### src/rtl/apu_shared_arbiter_pkg.sv
// ---------------------------------------------------------------------------
// apu_shared_arbiter_pkg
//   Shared constants, types and helpers for the shared-APU arbiter slice.
//   APU_ARB_MAX_MASTERS : largest supported number of requesting cores
//   APU_ARB_IDX_W       : master-index width for the default configuration
//   arb_state_e         : selection lock state (open / locked on a master)
//   arb_idx_w()         : master-index width for any NUM_MASTERS (min 1 bit)
// ---------------------------------------------------------------------------
package apu_shared_arbiter_pkg;

  localparam int unsigned APU_ARB_MAX_MASTERS = 8;
  localparam int unsigned APU_ARB_DEF_MASTERS = 2;
  localparam int unsigned APU_ARB_IDX_W       = $clog2(APU_ARB_DEF_MASTERS);

  typedef enum logic {
    ARB_OPEN   = 1'b0,
    ARB_LOCKED = 1'b1
  } arb_state_e;

  function automatic int unsigned arb_idx_w(input int unsigned n);
    return (n > 1) ? $clog2(n) : 1;
  endfunction

endpackage

### src/rtl/apu_shared_arbiter_if.sv
// ---------------------------------------------------------------------------
// apu_shared_arbiter_if
//   Bundles the core-side dispatcher signals and the shared-APU port.
//   Core side : m_req_i, m_payload_i, m_gnt_o, m_ready_i, m_valid_o, m_result_o
//   APU side  : apu_req_o, apu_payload_o, apu_gnt_i, apu_valid_i,
//               apu_result_i, apu_ready_o
//   Modports:
//     slave  - the arbiter view (drives the *_o signals)
//     master - the environment view (cores + APU, drives the *_i signals)
// ---------------------------------------------------------------------------
interface apu_shared_arbiter_if #(
  parameter int unsigned NUM_MASTERS = 2,
  parameter int unsigned REQ_W       = 108,
  parameter int unsigned RESP_W      = 37
);

  logic [NUM_MASTERS-1:0]       m_req_i;
  logic [NUM_MASTERS*REQ_W-1:0] m_payload_i;
  logic [NUM_MASTERS-1:0]       m_gnt_o;
  logic [NUM_MASTERS-1:0]       m_ready_i;
  logic [NUM_MASTERS-1:0]       m_valid_o;
  logic [RESP_W-1:0]            m_result_o;
  logic                         apu_req_o;
  logic [REQ_W-1:0]             apu_payload_o;
  logic                         apu_gnt_i;
  logic                         apu_valid_i;
  logic [RESP_W-1:0]            apu_result_i;
  logic                         apu_ready_o;

  modport slave (
    input  m_req_i, m_payload_i, m_ready_i, apu_gnt_i, apu_valid_i, apu_result_i,
    output m_gnt_o, m_valid_o, m_result_o, apu_req_o, apu_payload_o, apu_ready_o
  );

  modport master (
    output m_req_i, m_payload_i, m_ready_i, apu_gnt_i, apu_valid_i, apu_result_i,
    input  m_gnt_o, m_valid_o, m_result_o, apu_req_o, apu_payload_o, apu_ready_o
  );

endinterface

### src/rtl/apu_arb_tag_fifo.sv
// ---------------------------------------------------------------------------
// apu_arb_tag_fifo
//   In-order owner-tag FIFO: one entry per accepted, not-yet-returned APU op.
//   clk_i, rst_ni : clock, async active-low reset (empties the FIFO)
//   push_i/data_i : enqueue an owner index (ignored when full)
//   pop_i         : dequeue the head (ignored when empty)
//   head_o        : owner of the oldest outstanding op
//   full_o/empty_o/count_o : occupancy
//   DEPTH must be a power of two so pointers wrap by natural overflow.
// ---------------------------------------------------------------------------
module apu_arb_tag_fifo #(
  parameter int unsigned W     = 1,
  parameter int unsigned DEPTH = 4,
  localparam int unsigned PTR_W = (DEPTH > 1) ? $clog2(DEPTH) : 1,
  localparam int unsigned CNT_W = $clog2(DEPTH + 1)
) (
  input  logic             clk_i,
  input  logic             rst_ni,
  input  logic             push_i,
  input  logic [W-1:0]     data_i,
  input  logic             pop_i,
  output logic [W-1:0]     head_o,
  output logic             full_o,
  output logic             empty_o,
  output logic [CNT_W-1:0] count_o
);

  logic [W-1:0]     mem_q [DEPTH];
  logic [PTR_W-1:0] wr_ptr_q, wr_ptr_d;
  logic [PTR_W-1:0] rd_ptr_q, rd_ptr_d;
  logic [CNT_W-1:0] count_q, count_d;
  logic             do_push, do_pop;

  assign full_o  = (count_q == CNT_W'(DEPTH));
  assign empty_o = (count_q == '0);
  assign count_o = count_q;
  assign head_o  = mem_q[rd_ptr_q];

  always_comb begin
    do_push  = push_i & ~full_o;
    do_pop   = pop_i & ~empty_o;
    wr_ptr_d = do_push ? wr_ptr_q + PTR_W'(1) : wr_ptr_q;
    rd_ptr_d = do_pop  ? rd_ptr_q + PTR_W'(1) : rd_ptr_q;
    count_d  = count_q + CNT_W'(do_push) - CNT_W'(do_pop);
  end

  always_ff @(posedge clk_i or negedge rst_ni) begin
    if (!rst_ni) begin
      wr_ptr_q <= '0;
      rd_ptr_q <= '0;
      count_q  <= '0;
    end else begin
      wr_ptr_q <= wr_ptr_d;
      rd_ptr_q <= rd_ptr_d;
      count_q  <= count_d;
    end
  end

  // Storage needs no reset: an entry is only read after it has been written.
  always_ff @(posedge clk_i) begin
    if (do_push) mem_q[wr_ptr_q] <= data_i;
  end

endmodule

### src/rtl/apu_shared_arbiter.sv
// ---------------------------------------------------------------------------
// apu_shared_arbiter
//   Shares one APU between NUM_MASTERS core dispatchers: round-robin request
//   arbitration, in-order owner tracking of outstanding ops, and routing of
//   each APU response back to the issuing master.
//   clk_i  : clock
//   rst_ni : async active-low reset (drops all outstanding tags)
//   bus    : core-side and APU-side handshake signals (slave modport)
//   busy_o : at least one op outstanding
//   err_o  : sticky, a response arrived with nothing outstanding
//
//   Lock state | meaning
//   -----------+----------------------------------------------------------
//   ARB_OPEN   | winner chosen round-robin from rr_ptr each cycle
//   ARB_LOCKED | request offered but not yet granted; winner pinned to
//              | lock_idx so the APU payload cannot change mid-handshake
// ---------------------------------------------------------------------------
module apu_shared_arbiter
  import apu_shared_arbiter_pkg::*;
#(
  parameter int unsigned NUM_MASTERS = 2,
  parameter int unsigned MAX_OUTST   = 4,
  parameter int unsigned REQ_W       = 108,
  parameter int unsigned RESP_W      = 37
) (
  input  logic                 clk_i,
  input  logic                 rst_ni,
  apu_shared_arbiter_if.slave  bus,
  output logic                 busy_o,
  output logic                 err_o
);

  localparam int unsigned IDX_W = arb_idx_w(NUM_MASTERS);
  localparam int unsigned CNT_W = $clog2(MAX_OUTST + 1);

  arb_state_e       state_q, state_d;
  logic [IDX_W-1:0] lock_idx_q, lock_idx_d;
  logic [IDX_W-1:0] rr_ptr_q, rr_ptr_d;
  logic             err_q, err_d;

  logic [IDX_W-1:0] winner;
  logic [IDX_W-1:0] cand;
  logic             found;
  logic             apu_req;
  logic             accept;
  logic             bypass;
  logic             push;
  logic             pop;
  logic [IDX_W-1:0] owner;
  logic             owner_vld;
  logic             apu_ready;

  logic [IDX_W-1:0] fifo_head;
  logic             fifo_full;
  logic             fifo_empty;
  logic [CNT_W-1:0] fifo_count;

  logic [REQ_W-1:0] payload [NUM_MASTERS];

  always_comb begin
    for (int i = 0; i < NUM_MASTERS; i++) begin
      payload[i] = bus.m_payload_i[i*REQ_W +: REQ_W];
    end
  end

  // Winner selection: pinned while locked, otherwise first requester at or
  // after rr_ptr (wrapping). With no requester the winner is irrelevant.
  always_comb begin
    winner = rr_ptr_q;
    found  = 1'b0;
    cand   = '0;
    if (state_q == ARB_LOCKED) begin
      winner = lock_idx_q;
    end else begin
      for (int k = 0; k < NUM_MASTERS; k++) begin
        cand = IDX_W'((int'(rr_ptr_q) + k) % NUM_MASTERS);
        if (!found && bus.m_req_i[cand]) begin
          winner = cand;
          found  = 1'b1;
        end
      end
    end
  end

  always_comb begin
    // A full FIFO blocks requests even if a pop happens this cycle, keeping
    // apu_valid_i off the combinational path to apu_req_o.
    apu_req = bus.m_req_i[winner] & ~fifo_full;
    accept  = apu_req & bus.apu_gnt_i;
    // Single-cycle op: response arrives with the accept while nothing is
    // outstanding, so it is routed directly and never enters the FIFO.
    bypass    = accept & fifo_empty & bus.apu_valid_i;
    push      = accept & ~bypass;
    owner_vld = ~fifo_empty | bypass;
    owner     = fifo_empty ? winner : fifo_head;
    apu_ready = owner_vld ? bus.m_ready_i[owner] : 1'b1;
    pop       = bus.apu_valid_i & apu_ready & ~fifo_empty;

    bus.apu_req_o     = apu_req;
    bus.apu_payload_o = payload[winner];
    bus.apu_ready_o   = apu_ready;
    bus.m_result_o    = bus.apu_result_i;

    bus.m_gnt_o         = '0;
    bus.m_gnt_o[winner] = accept;

    bus.m_valid_o = '0;
    if (owner_vld) bus.m_valid_o[owner] = bus.apu_valid_i;
  end

  always_comb begin
    state_d    = state_q;
    lock_idx_d = lock_idx_q;
    rr_ptr_d   = rr_ptr_q;
    err_d      = err_q | (bus.apu_valid_i & fifo_empty & ~accept);

    if (accept) begin
      rr_ptr_d = (winner == IDX_W'(NUM_MASTERS - 1)) ? '0 : winner + IDX_W'(1);
    end

    unique case (state_q)
      ARB_OPEN: begin
        if (apu_req && !bus.apu_gnt_i) begin
          state_d    = ARB_LOCKED;
          lock_idx_d = winner;
        end
      end
      ARB_LOCKED: begin
        if (accept) state_d = ARB_OPEN;
      end
      default: state_d = ARB_OPEN;
    endcase
  end

  always_ff @(posedge clk_i or negedge rst_ni) begin
    if (!rst_ni) begin
      state_q    <= ARB_OPEN;
      lock_idx_q <= '0;
      rr_ptr_q   <= '0;
      err_q      <= 1'b0;
    end else begin
      state_q    <= state_d;
      lock_idx_q <= lock_idx_d;
      rr_ptr_q   <= rr_ptr_d;
      err_q      <= err_d;
    end
  end

  apu_arb_tag_fifo #(
    .W     (IDX_W),
    .DEPTH (MAX_OUTST)
  ) u_tag_fifo (
    .clk_i   (clk_i),
    .rst_ni  (rst_ni),
    .push_i  (push),
    .data_i  (winner),
    .pop_i   (pop),
    .head_o  (fifo_head),
    .full_o  (fifo_full),
    .empty_o (fifo_empty),
    .count_o (fifo_count)
  );

  assign busy_o = (fifo_count != '0);
  assign err_o  = err_q;

endmodule
### src/flat_wrapper.sv
// flat-port wrapper written by rule: the top's interface ports become plain ports
module apu_shared_arbiter_flat import apu_shared_arbiter_pkg::*;
#(
  parameter int unsigned NUM_MASTERS = 2,
  parameter int unsigned MAX_OUTST   = 4,
  parameter int unsigned REQ_W       = 108,
  parameter int unsigned RESP_W      = 37
)
  (clk_i, rst_ni, busy_o, err_o, bus_m_req_i, bus_m_payload_i, bus_m_ready_i, bus_apu_gnt_i, bus_apu_valid_i, bus_apu_result_i, bus_m_gnt_o, bus_m_valid_o, bus_m_result_o, bus_apu_req_o, bus_apu_payload_o, bus_apu_ready_o);
  apu_shared_arbiter_if #(.NUM_MASTERS(NUM_MASTERS), .REQ_W(REQ_W), .RESP_W(RESP_W)) bus_i ();
  input  logic clk_i;
  input  logic rst_ni;
  output logic busy_o;
  output logic err_o;
  input wire logic [$bits(bus_i.m_req_i)-1:0] bus_m_req_i;
  input wire logic [$bits(bus_i.m_payload_i)-1:0] bus_m_payload_i;
  input wire logic [$bits(bus_i.m_ready_i)-1:0] bus_m_ready_i;
  input wire logic [$bits(bus_i.apu_gnt_i)-1:0] bus_apu_gnt_i;
  input wire logic [$bits(bus_i.apu_valid_i)-1:0] bus_apu_valid_i;
  input wire logic [$bits(bus_i.apu_result_i)-1:0] bus_apu_result_i;
  output wire logic [$bits(bus_i.m_gnt_o)-1:0] bus_m_gnt_o;
  output wire logic [$bits(bus_i.m_valid_o)-1:0] bus_m_valid_o;
  output wire logic [$bits(bus_i.m_result_o)-1:0] bus_m_result_o;
  output wire logic [$bits(bus_i.apu_req_o)-1:0] bus_apu_req_o;
  output wire logic [$bits(bus_i.apu_payload_o)-1:0] bus_apu_payload_o;
  output wire logic [$bits(bus_i.apu_ready_o)-1:0] bus_apu_ready_o;
  assign bus_i.m_req_i = bus_m_req_i;
  assign bus_i.m_payload_i = bus_m_payload_i;
  assign bus_i.m_ready_i = bus_m_ready_i;
  assign bus_i.apu_gnt_i = bus_apu_gnt_i;
  assign bus_i.apu_valid_i = bus_apu_valid_i;
  assign bus_i.apu_result_i = bus_apu_result_i;
  assign bus_m_gnt_o = bus_i.m_gnt_o;
  assign bus_m_valid_o = bus_i.m_valid_o;
  assign bus_m_result_o = bus_i.m_result_o;
  assign bus_apu_req_o = bus_i.apu_req_o;
  assign bus_apu_payload_o = bus_i.apu_payload_o;
  assign bus_apu_ready_o = bus_i.apu_ready_o;
  apu_shared_arbiter #(.NUM_MASTERS(NUM_MASTERS), .MAX_OUTST(MAX_OUTST), .REQ_W(REQ_W), .RESP_W(RESP_W)) u_core (.clk_i(clk_i), .rst_ni(rst_ni), .bus(bus_i), .busy_o(busy_o), .err_o(err_o));
endmodule
### config.mk
export PLATFORM = asap7
export DESIGN_NAME = apu_shared_arbiter_flat
export DESIGN_NICKNAME = d
export VERILOG_FILES = /design/src/rtl/apu_shared_arbiter_pkg.sv /design/src/rtl/apu_shared_arbiter_if.sv /design/src/rtl/apu_arb_tag_fifo.sv /design/src/rtl/apu_shared_arbiter.sv /design/src/flat_wrapper.sv
export SDC_FILE = /design/constraint.sdc
export NUM_CORES = 1
export LEC_CHECK = 0
export ABC_AREA = 1
export BUFFER_PORTS_ARGS = -buffer_cell BUFx2_ASAP7_75t_R
export CAP_MARGIN = 20
export CORE_AREA = 1 1 13.3 13.5
export CORNER = BC
export DETAILED_ROUTE_END_ITERATION = 6
export DIE_AREA = 0 0 14.3 14.5
export PLACE_DENSITY = 0.68
export SLEW_MARGIN = 5
export SYNTH_ARGS = -nofsm -noshare
export SYNTH_HDL_FRONTEND = slang
export SYNTH_SLANG_ARGS = --single-unit
### constraint.sdc
# times in ps, capacitances in fF
create_clock -name clk_i -period 300 [get_ports clk_i]
set_input_delay 60 -clock clk_i [delete_from_list [all_inputs] [get_ports clk_i]]
set_output_delay 60 -clock clk_i [all_outputs]
set_load 0.5 [all_outputs]
==> flow_metrics.tcl, run 1 <==
set metrics [dict create \
    via_count_of_the_first_global_routing_pass 4666 \
    syn_area_per_cell_um2 0.09917 \
    failing_checks "setup timing" \
    clk_latency_ps 38 \
    synthAdderAreaFrac_pct 0.5032 \
    htree_levels 1 \
    cts-root-buf "BUFx4_ASAP7_75t_R" \
    globalRoute.totalOverflow 0 \
    placement.io_buffers 339 \
    placement.setup.worst_slack_ps 13.48 \
    synth_comb_area_leader "simple AND/OR/NAND/NOR gates" \
    crit_top_cell "INVx2_ASAP7_75t_R" \
    m4_wirelength_um 407 \
    vdd_ir_drop_max_v 0.005480 \
    share_of_layout_cells_above_drive_strength_1_pct 68.54 \
    finalMaxSlewViolations 0 \
    die_y_um 14.50 \
    cts_tree "built" \
    finalNetCount 975 \
    drcViolationCount 0 \
    setup.worst_path.start_class "flop" \
    initial_drt_markers 105 \
    setup_viol_count_final 14 \
    min_period_over_period_pct 102.0 \
    route.detailed.vias_per_inst 6.057 \
    route.vias.total 4870 \
    path_class "flop to output port" \
    dp_hpwl_mm 1.606 \
    yosys.area.top_type "AO21x1_ASAP7_75t_R" \
    syn_area_um2 40.56 \
    mostFrequentLayoutCell "BUFx2_ASAP7_75t_R" \
    largest_cells_by_area_after_synthesis "AO21x1_ASAP7_75t_R, AND2x2_ASAP7_75t_R, BUFx2_ASAP7_75t_R" \
    cts_hold_repair.buffers 0 \
    count_of_mapped_cells_out_of_synthesis 409 \
    crit_slowest_cell "DFFASRHQNx1_ASAP7_75t_R" \
    post-layout-total-power_uw 2030 \
    cts.clk_slew.worst_paths_ps 15 \
    finalHoldViolations 0 \
    critical_path_arrival_ps 246 \
    post_route_insts_no_fill 804 \
    numPlacedInstances 797 \
    outcome "finished with violations" \
    grt_usage_pct 10.03 \
    route.layer.m2.wl_um 560 \
    crit_path_max_incr_delay_ps 50 \
    slew-limit-headroom_pct 71.82 \
    synth-compound-area-share_pct 32.64 \
    insertedDiodeCount 0 \
    design.die.area_um2 207.4 \
    post_route_skew_ps 2.571 \
    place.gp.congestion 0.5714 \
    final.min_clock_period_ps 306.1 \
    fp-row-count 46 \
    route.m3.wl_um 585 \
    clock.fmax_mhz 3267 \
    rr_startpoint "u_core.u_tag_fifo.count_o[1]" \
    synth_xor_area_share_pct 2.372 \
    ctsLongestPathBuffers 2 \
    timing.critical_path.required_ps 240 \
    cts-buffers-inserted 3 \
    yosysSeqAreaShare_pct 13.16 \
    worstSetupStartpoint "u_core.state_q" \
    ys_seq_elements 15 \
    core_area_um2 152.2 \
    first_pass_iters 4 \
    post_synth_and_or_nand_nor_area_fraction_pct 37.20 \
    power.static_leakage_uw 0.04169 \
    worst_setup_path_end_kind "output port" \
    post_drt_wl_per_cell_um 2.256 \
    synth.top_cell.area_share_pct 24.37 \
    cap_violations 0 \
    commonest_non_fill_non_tap_cells_in_the_layout "BUFx2_ASAP7_75t_R, AO21x1_ASAP7_75t_R, AND2x2_ASAP7_75t_R" \
    initial_core_util_pct 26.64 \
    finish.utilization_pct 43.68 \
    cts.sink_count 15 \
    floorplan.io_pins 414 \
    drtAntennaViolNets 0 \
    die_width_um 14.30 \
    netlist-cell-type-count 24 \
    critical_path_cell_sequence "INVx2 -> NAND2x2 -> INVx2 -> AOI21x1 -> BUFx6f -> AND2x4 -> AO21x1 -> BUFx2" \
    hp-class "primary input to async pin" \
    routed_wirelength_mm 1.814 \
    final_critical_path_setup_slack_ps -6.071 \
    grt_max_degree 79 \
    worstMarginPinSlew_ps 90.19 \
    grt_first_pass_wirelength_mm 2.640 \
    ys_warnings 1 \
    pwr_density_cell_mw_per_mm2 30520 \
    worstPathMaxFanout 41 \
    area_growth_from_synthesis_to_layout_pct 63.95 \
]
where the power goes:
group	total [uW]	switching [uW]	internal, uW
combinational	1760	766	998
sequential	194	53.4	140
clock	71.1	24.9	46.3
per-stage QoR:
stage	hold slack, ps	TNS [ps]	cell area [um^2]
floorplan	43.10	0	41.00
CTS	23.93	0	65.79
finish	23.69	-35.74	66.50
global placement	46.61	0	65.25
global route	23.94	-49.37	66.50
detailed placement	47.08	0	65.25
sequential cells by signal (all words and copies together), names as in the netlist:
register,flops
u_core.rr_ptr_q,1
u_core.u_tag_fifo.mem_q,4
u_core.lock_idx_q,1
u_core.u_tag_fifo.rd_ptr_q,2
u_core.u_tag_fifo.count_o,3
u_core.state_q,1
u_core.u_tag_fifo.wr_ptr_q,2
u_core.err_o,1
cell families after synthesis:
family	Yosys count
XOR/XNOR	6
flip-flops	15
AND/OR/NAND/NOR	158
AO/OA/AOI/OAI	142
adder cells (fa/ha/maj)	1
other	1
buffers and inverters	86
cell usage after synthesis, drive strengths merged:
master / n
OA211: 1
DFFASRHQN: 11
INV: 23
AND2: 109
TIEHI: 1
OAI21: 16
AOI21: 10
OA21: 2
OR4: 1
DFFHQN: 4
NOR2: 18
AO21: 113
NAND3: 6
AND3: 1
FA: 1
NAND2: 21
NOR3: 2
BUF: 63
XOR2: 6
final cells by class:
class                   count  area (um^2)
tie cells                  11       0.4811
fillers                   817        85.75
clock buffers               4       0.5395
well taps                  92        2.683
repair buffers            352        26.48
inverters                  23        1.079
multi-input cells         307        29.90
flip-flops and latches     15        5.336
worst paths after layout:
kind / slack (ps) / end / depth (start not counted)
max in group asynchronous: 267 / u_core.u_tag_fifo.count_o[1] / 1
min in group clk_i: 47 / u_core.err_o / 2
max reg2reg: 40 / u_core.u_tag_fifo.count_o[2] / 9
min: 24 / u_core.u_tag_fifo.wr_ptr_q[0] / 1
min reg2reg: 47 / u_core.err_o / 2
max: -6 / bus_apu_payload_o[52] / 8
metal layers:
metal | part of all wire, % | GRT usage (%) | up-vias
M1 | - | - | 1884
M2 | 31 | 19.12 | 2226
M3 | 32 | 14.69 | 486
M4 | 22 | 9.904 | 258
M5 | 14 | 6.903 | 16
M6 | 0.11 | 0.1221 | 0
M7 | 0 | 0 | -
critical path: cells and delay by family, from the launching register on:
family | cells | cell delay (ps)
compound gates | 2 | 32
buf+inv | 4 | 59
flops | 1 | 50
simple gates | 2 | 40
what timing repair did:
item                       in CTS  in global routing
gates resized for setup         0                  9
setup endpoints to repair       0                 60
setup buffers                   0                  3
No activity file was read; power rests on OpenSTA's default activity.
==> inputs of run 2 (changes only) <==
--- a/config.mk
+++ b/config.mk
@@ -12,7 +12,7 @@
 export CORNER = BC
 export DETAILED_ROUTE_END_ITERATION = 6
 export DIE_AREA = 0 0 14.3 14.5
-export PLACE_DENSITY = 0.68
+export PLACE_DENSITY = 0.66
 export SLEW_MARGIN = 5
 export SYNTH_ARGS = -nofsm -noshare
 export SYNTH_HDL_FRONTEND = slang
==> run 2 against run 1 <==
Net effect: sequential cell count unchanged; non-clock buffer count increased by 2; die area unchanged; largest power group unchanged; the run now ends clean; highest routed layer unchanged; utilization decreased by 0.44 points; sequential power about the same; critical path depth increased by 1; critical endpoint is now bus_apu_payload_o[106]; global-route usage about the same; register-to-register slack about the same; clock power decreased by 27%.
==> flow_metrics.tcl, run 2 (synthesized netlist as in run 1, its figures left out) <==
set metrics [dict create \
    finalMaxSlewViolations 0 \
    core_area_um2 152.2 \
    setup.worst_path.start_class "flop" \
    cts-buffers-inserted 3 \
    largest_reg_flops 4 \
    area_growth_from_synthesis_to_layout_pct 62.29 \
    post_drt_wl_per_cell_um 2.212 \
    slew-limit-headroom_pct 69.74 \
    die_width_um 14.30 \
    via_count_of_the_first_global_routing_pass 4640 \
    vdd_ir_drop_max_v 0.006093 \
    unrepaired_setup_endpoints_after_global_routing "yes" \
    cts_tree "built" \
    crit_slowest_cell "DFFASRHQNx1_ASAP7_75t_R" \
    min_period_over_period_pct 96.68 \
    floorplan.io_pins 414 \
    die_y_um 14.50 \
    cts.clk_slew.worst_paths_ps 14 \
    finalHoldViolations 0 \
    finish.utilization_pct 43.24 \
    hp-class "primary input to async pin" \
    first_pass_iters 3 \
    fp-row-count 46 \
    critical_path_arrival_ps 230 \
    dp_hpwl_mm 1.590 \
    post_route_skew_ps 1.816 \
    clk_latency_ps 37 \
    path_class "flop to output port" \
    globalRoute.totalOverflow 0 \
    htree_levels 1 \
    power.static_leakage_uw 0.04082 \
    clock_power_share_pct 2.7 \
    routed_wirelength_mm 1.783 \
    power.combinational.fraction_pct 87.5 \
    final_critical_path_setup_slack_ps 9.945 \
    switchingPower_uw 828.9 \
    drcViolationCount 0 \
    cts-root-buf "BUFx4_ASAP7_75t_R" \
    cap_violations 0 \
    placement.setup.worst_slack_ps 13.61 \
    worst_setup_path_end_kind "output port" \
    pwr_density_cell_mw_per_mm2 29810 \
    register_area_um2 5.336 \
    ctsLongestPathBuffers 2 \
    mostFrequentLayoutCell "BUFx2_ASAP7_75t_R" \
    place.gp.congestion 0.6043 \
    largest_register "u_core.u_tag_fifo.mem_q" \
    grt_first_pass_wirelength_mm 2.610 \
    crit_top_cell "INVx2_ASAP7_75t_R" \
    worstMarginPinSlew_ps 96.85 \
    outcome "finished, final reports clean" \
    placement.io_buffers 339 \
    p_int_uw 1133 \
    cts.sink_count 15 \
    insertedDiodeCount 0 \
    design.die.area_um2 207.4 \
    total_area_of_multi_input_combinational_cells_um2 29.50 \
    grt_max_degree 54 \
    netSwitchingFraction_pct 42.24 \
    filler_cell_count 826 \
    worstPathMaxFanout 16 \
    initial_core_util_pct 26.64 \
    share_of_layout_cells_above_drive_strength_1_pct 68.63 \
    route.vias.total 4816 \
    critical_path_cell_sequence "INVx2 -> NAND2x2 -> INVx2 -> AOI21x1 -> BUFx6f -> BUFx3 -> AND2x2 -> AO21x1 -> BUFx2" \
    finalNetCount 977 \
    final.min_clock_period_ps 290.1 \
    fin_tns_setup_ps 0 \
    grt_usage_pct 9.989 \
    post-layout-total-power_uw 1962 \
    hold_slack_ps 23.27 \
    initial_drt_markers 126 \
    route.detailed.vias_per_inst 5.975 \
    power.sequential.fraction_pct 9.9 \
    drtAntennaViolNets 0 \
    clock.fmax_mhz 3448 \
    setup_viol_count_final 0 \
    crit_path_max_incr_delay_ps 49 \
    commonest_non_fill_non_tap_cells_in_the_layout "BUFx2_ASAP7_75t_R, AO21x1_ASAP7_75t_R, AND2x2_ASAP7_75t_R" \
    timing.critical_path.required_ps 240 \
]
## run 2: cell count changes in the layout (fill, tap and decap cells not counted), sizes merged
cell / previous run / this run
BUF: 356 / 358
## run 2: power by group through the flow
stage          clock, uW  combinational [uW]  sequential [uW]
6_report            52.1                1720              194
5_1_grt             55.6                1800              197
4_1_cts             53.4                1710              196
3_5_place_dp           0                1710              198
3_3_place_gp           0                1700              198
2_1_floorplan          0                1180              183
## run 2: per-layer routing
layer	share of wire, %	up-vias	wire (um)	global-route usage (%)
M1	-	1888	-	-
M2	30	2195	533	17.80
M3	33	446	581	14.68
M4	21	263	372	9.696
M5	16	24	291	8.320
M6	0.28	0	5	0.3053
M7	0	-	0	0
## run 2: repair_timing
action,in CTS,in global routing
hold buffers,0,0
setup buffers,0,5
gates resized for setup,0,2
setup endpoints to repair,0,62
hold endpoints to repair,0,0
## run 2: final timing paths
kind,startpoint,end,slack (ps),cells after the start
max,u_core.state_q,bus_apu_payload_o[106],10,9
max in group asynchronous,rst_ni,u_core.u_tag_fifo.count_o[1],267,1
max reg2reg,u_core.u_tag_fifo.count_o[1],u_core.u_tag_fifo.count_o[2],39,9
min in group clk_i,u_core.u_tag_fifo.mem_q[3],u_core.u_tag_fifo.mem_q[3],47,3
min reg2reg,u_core.u_tag_fifo.mem_q[3],u_core.u_tag_fifo.mem_q[3],47,3
min,rst_ni,u_core.u_tag_fifo.wr_ptr_q[1],23,1
## run 2: through the flow
stage | cells | instance area, um^2
after floorplan | 419 | 41.00
after global placement | 797 | 64.95
after detailed placement | 797 | 64.95
after CTS | 801 | 65.33
after global routing | 806 | 65.83
final | 806 | 65.83
## run 2: cell type report
class                           instances  area share (%)
Inverter                               23           1.639
Timing Repair Buffer                  354           40.07
Multi-Input combinational cell        307           44.81
Tie cell                               11          0.7309
Tap cell                               92           4.075
Clock buffer                            4          0.5759
Sequential cell                        15           8.106
## run 2: worst max-delay path, delay by kind of cell, from the launching register on
kind                   cells  cell delay [ps]
and+or+nand+nor            2               30
DFF                        1               49
buffers and inverters      5               82
AOI/OAI and AO/OA          2               28
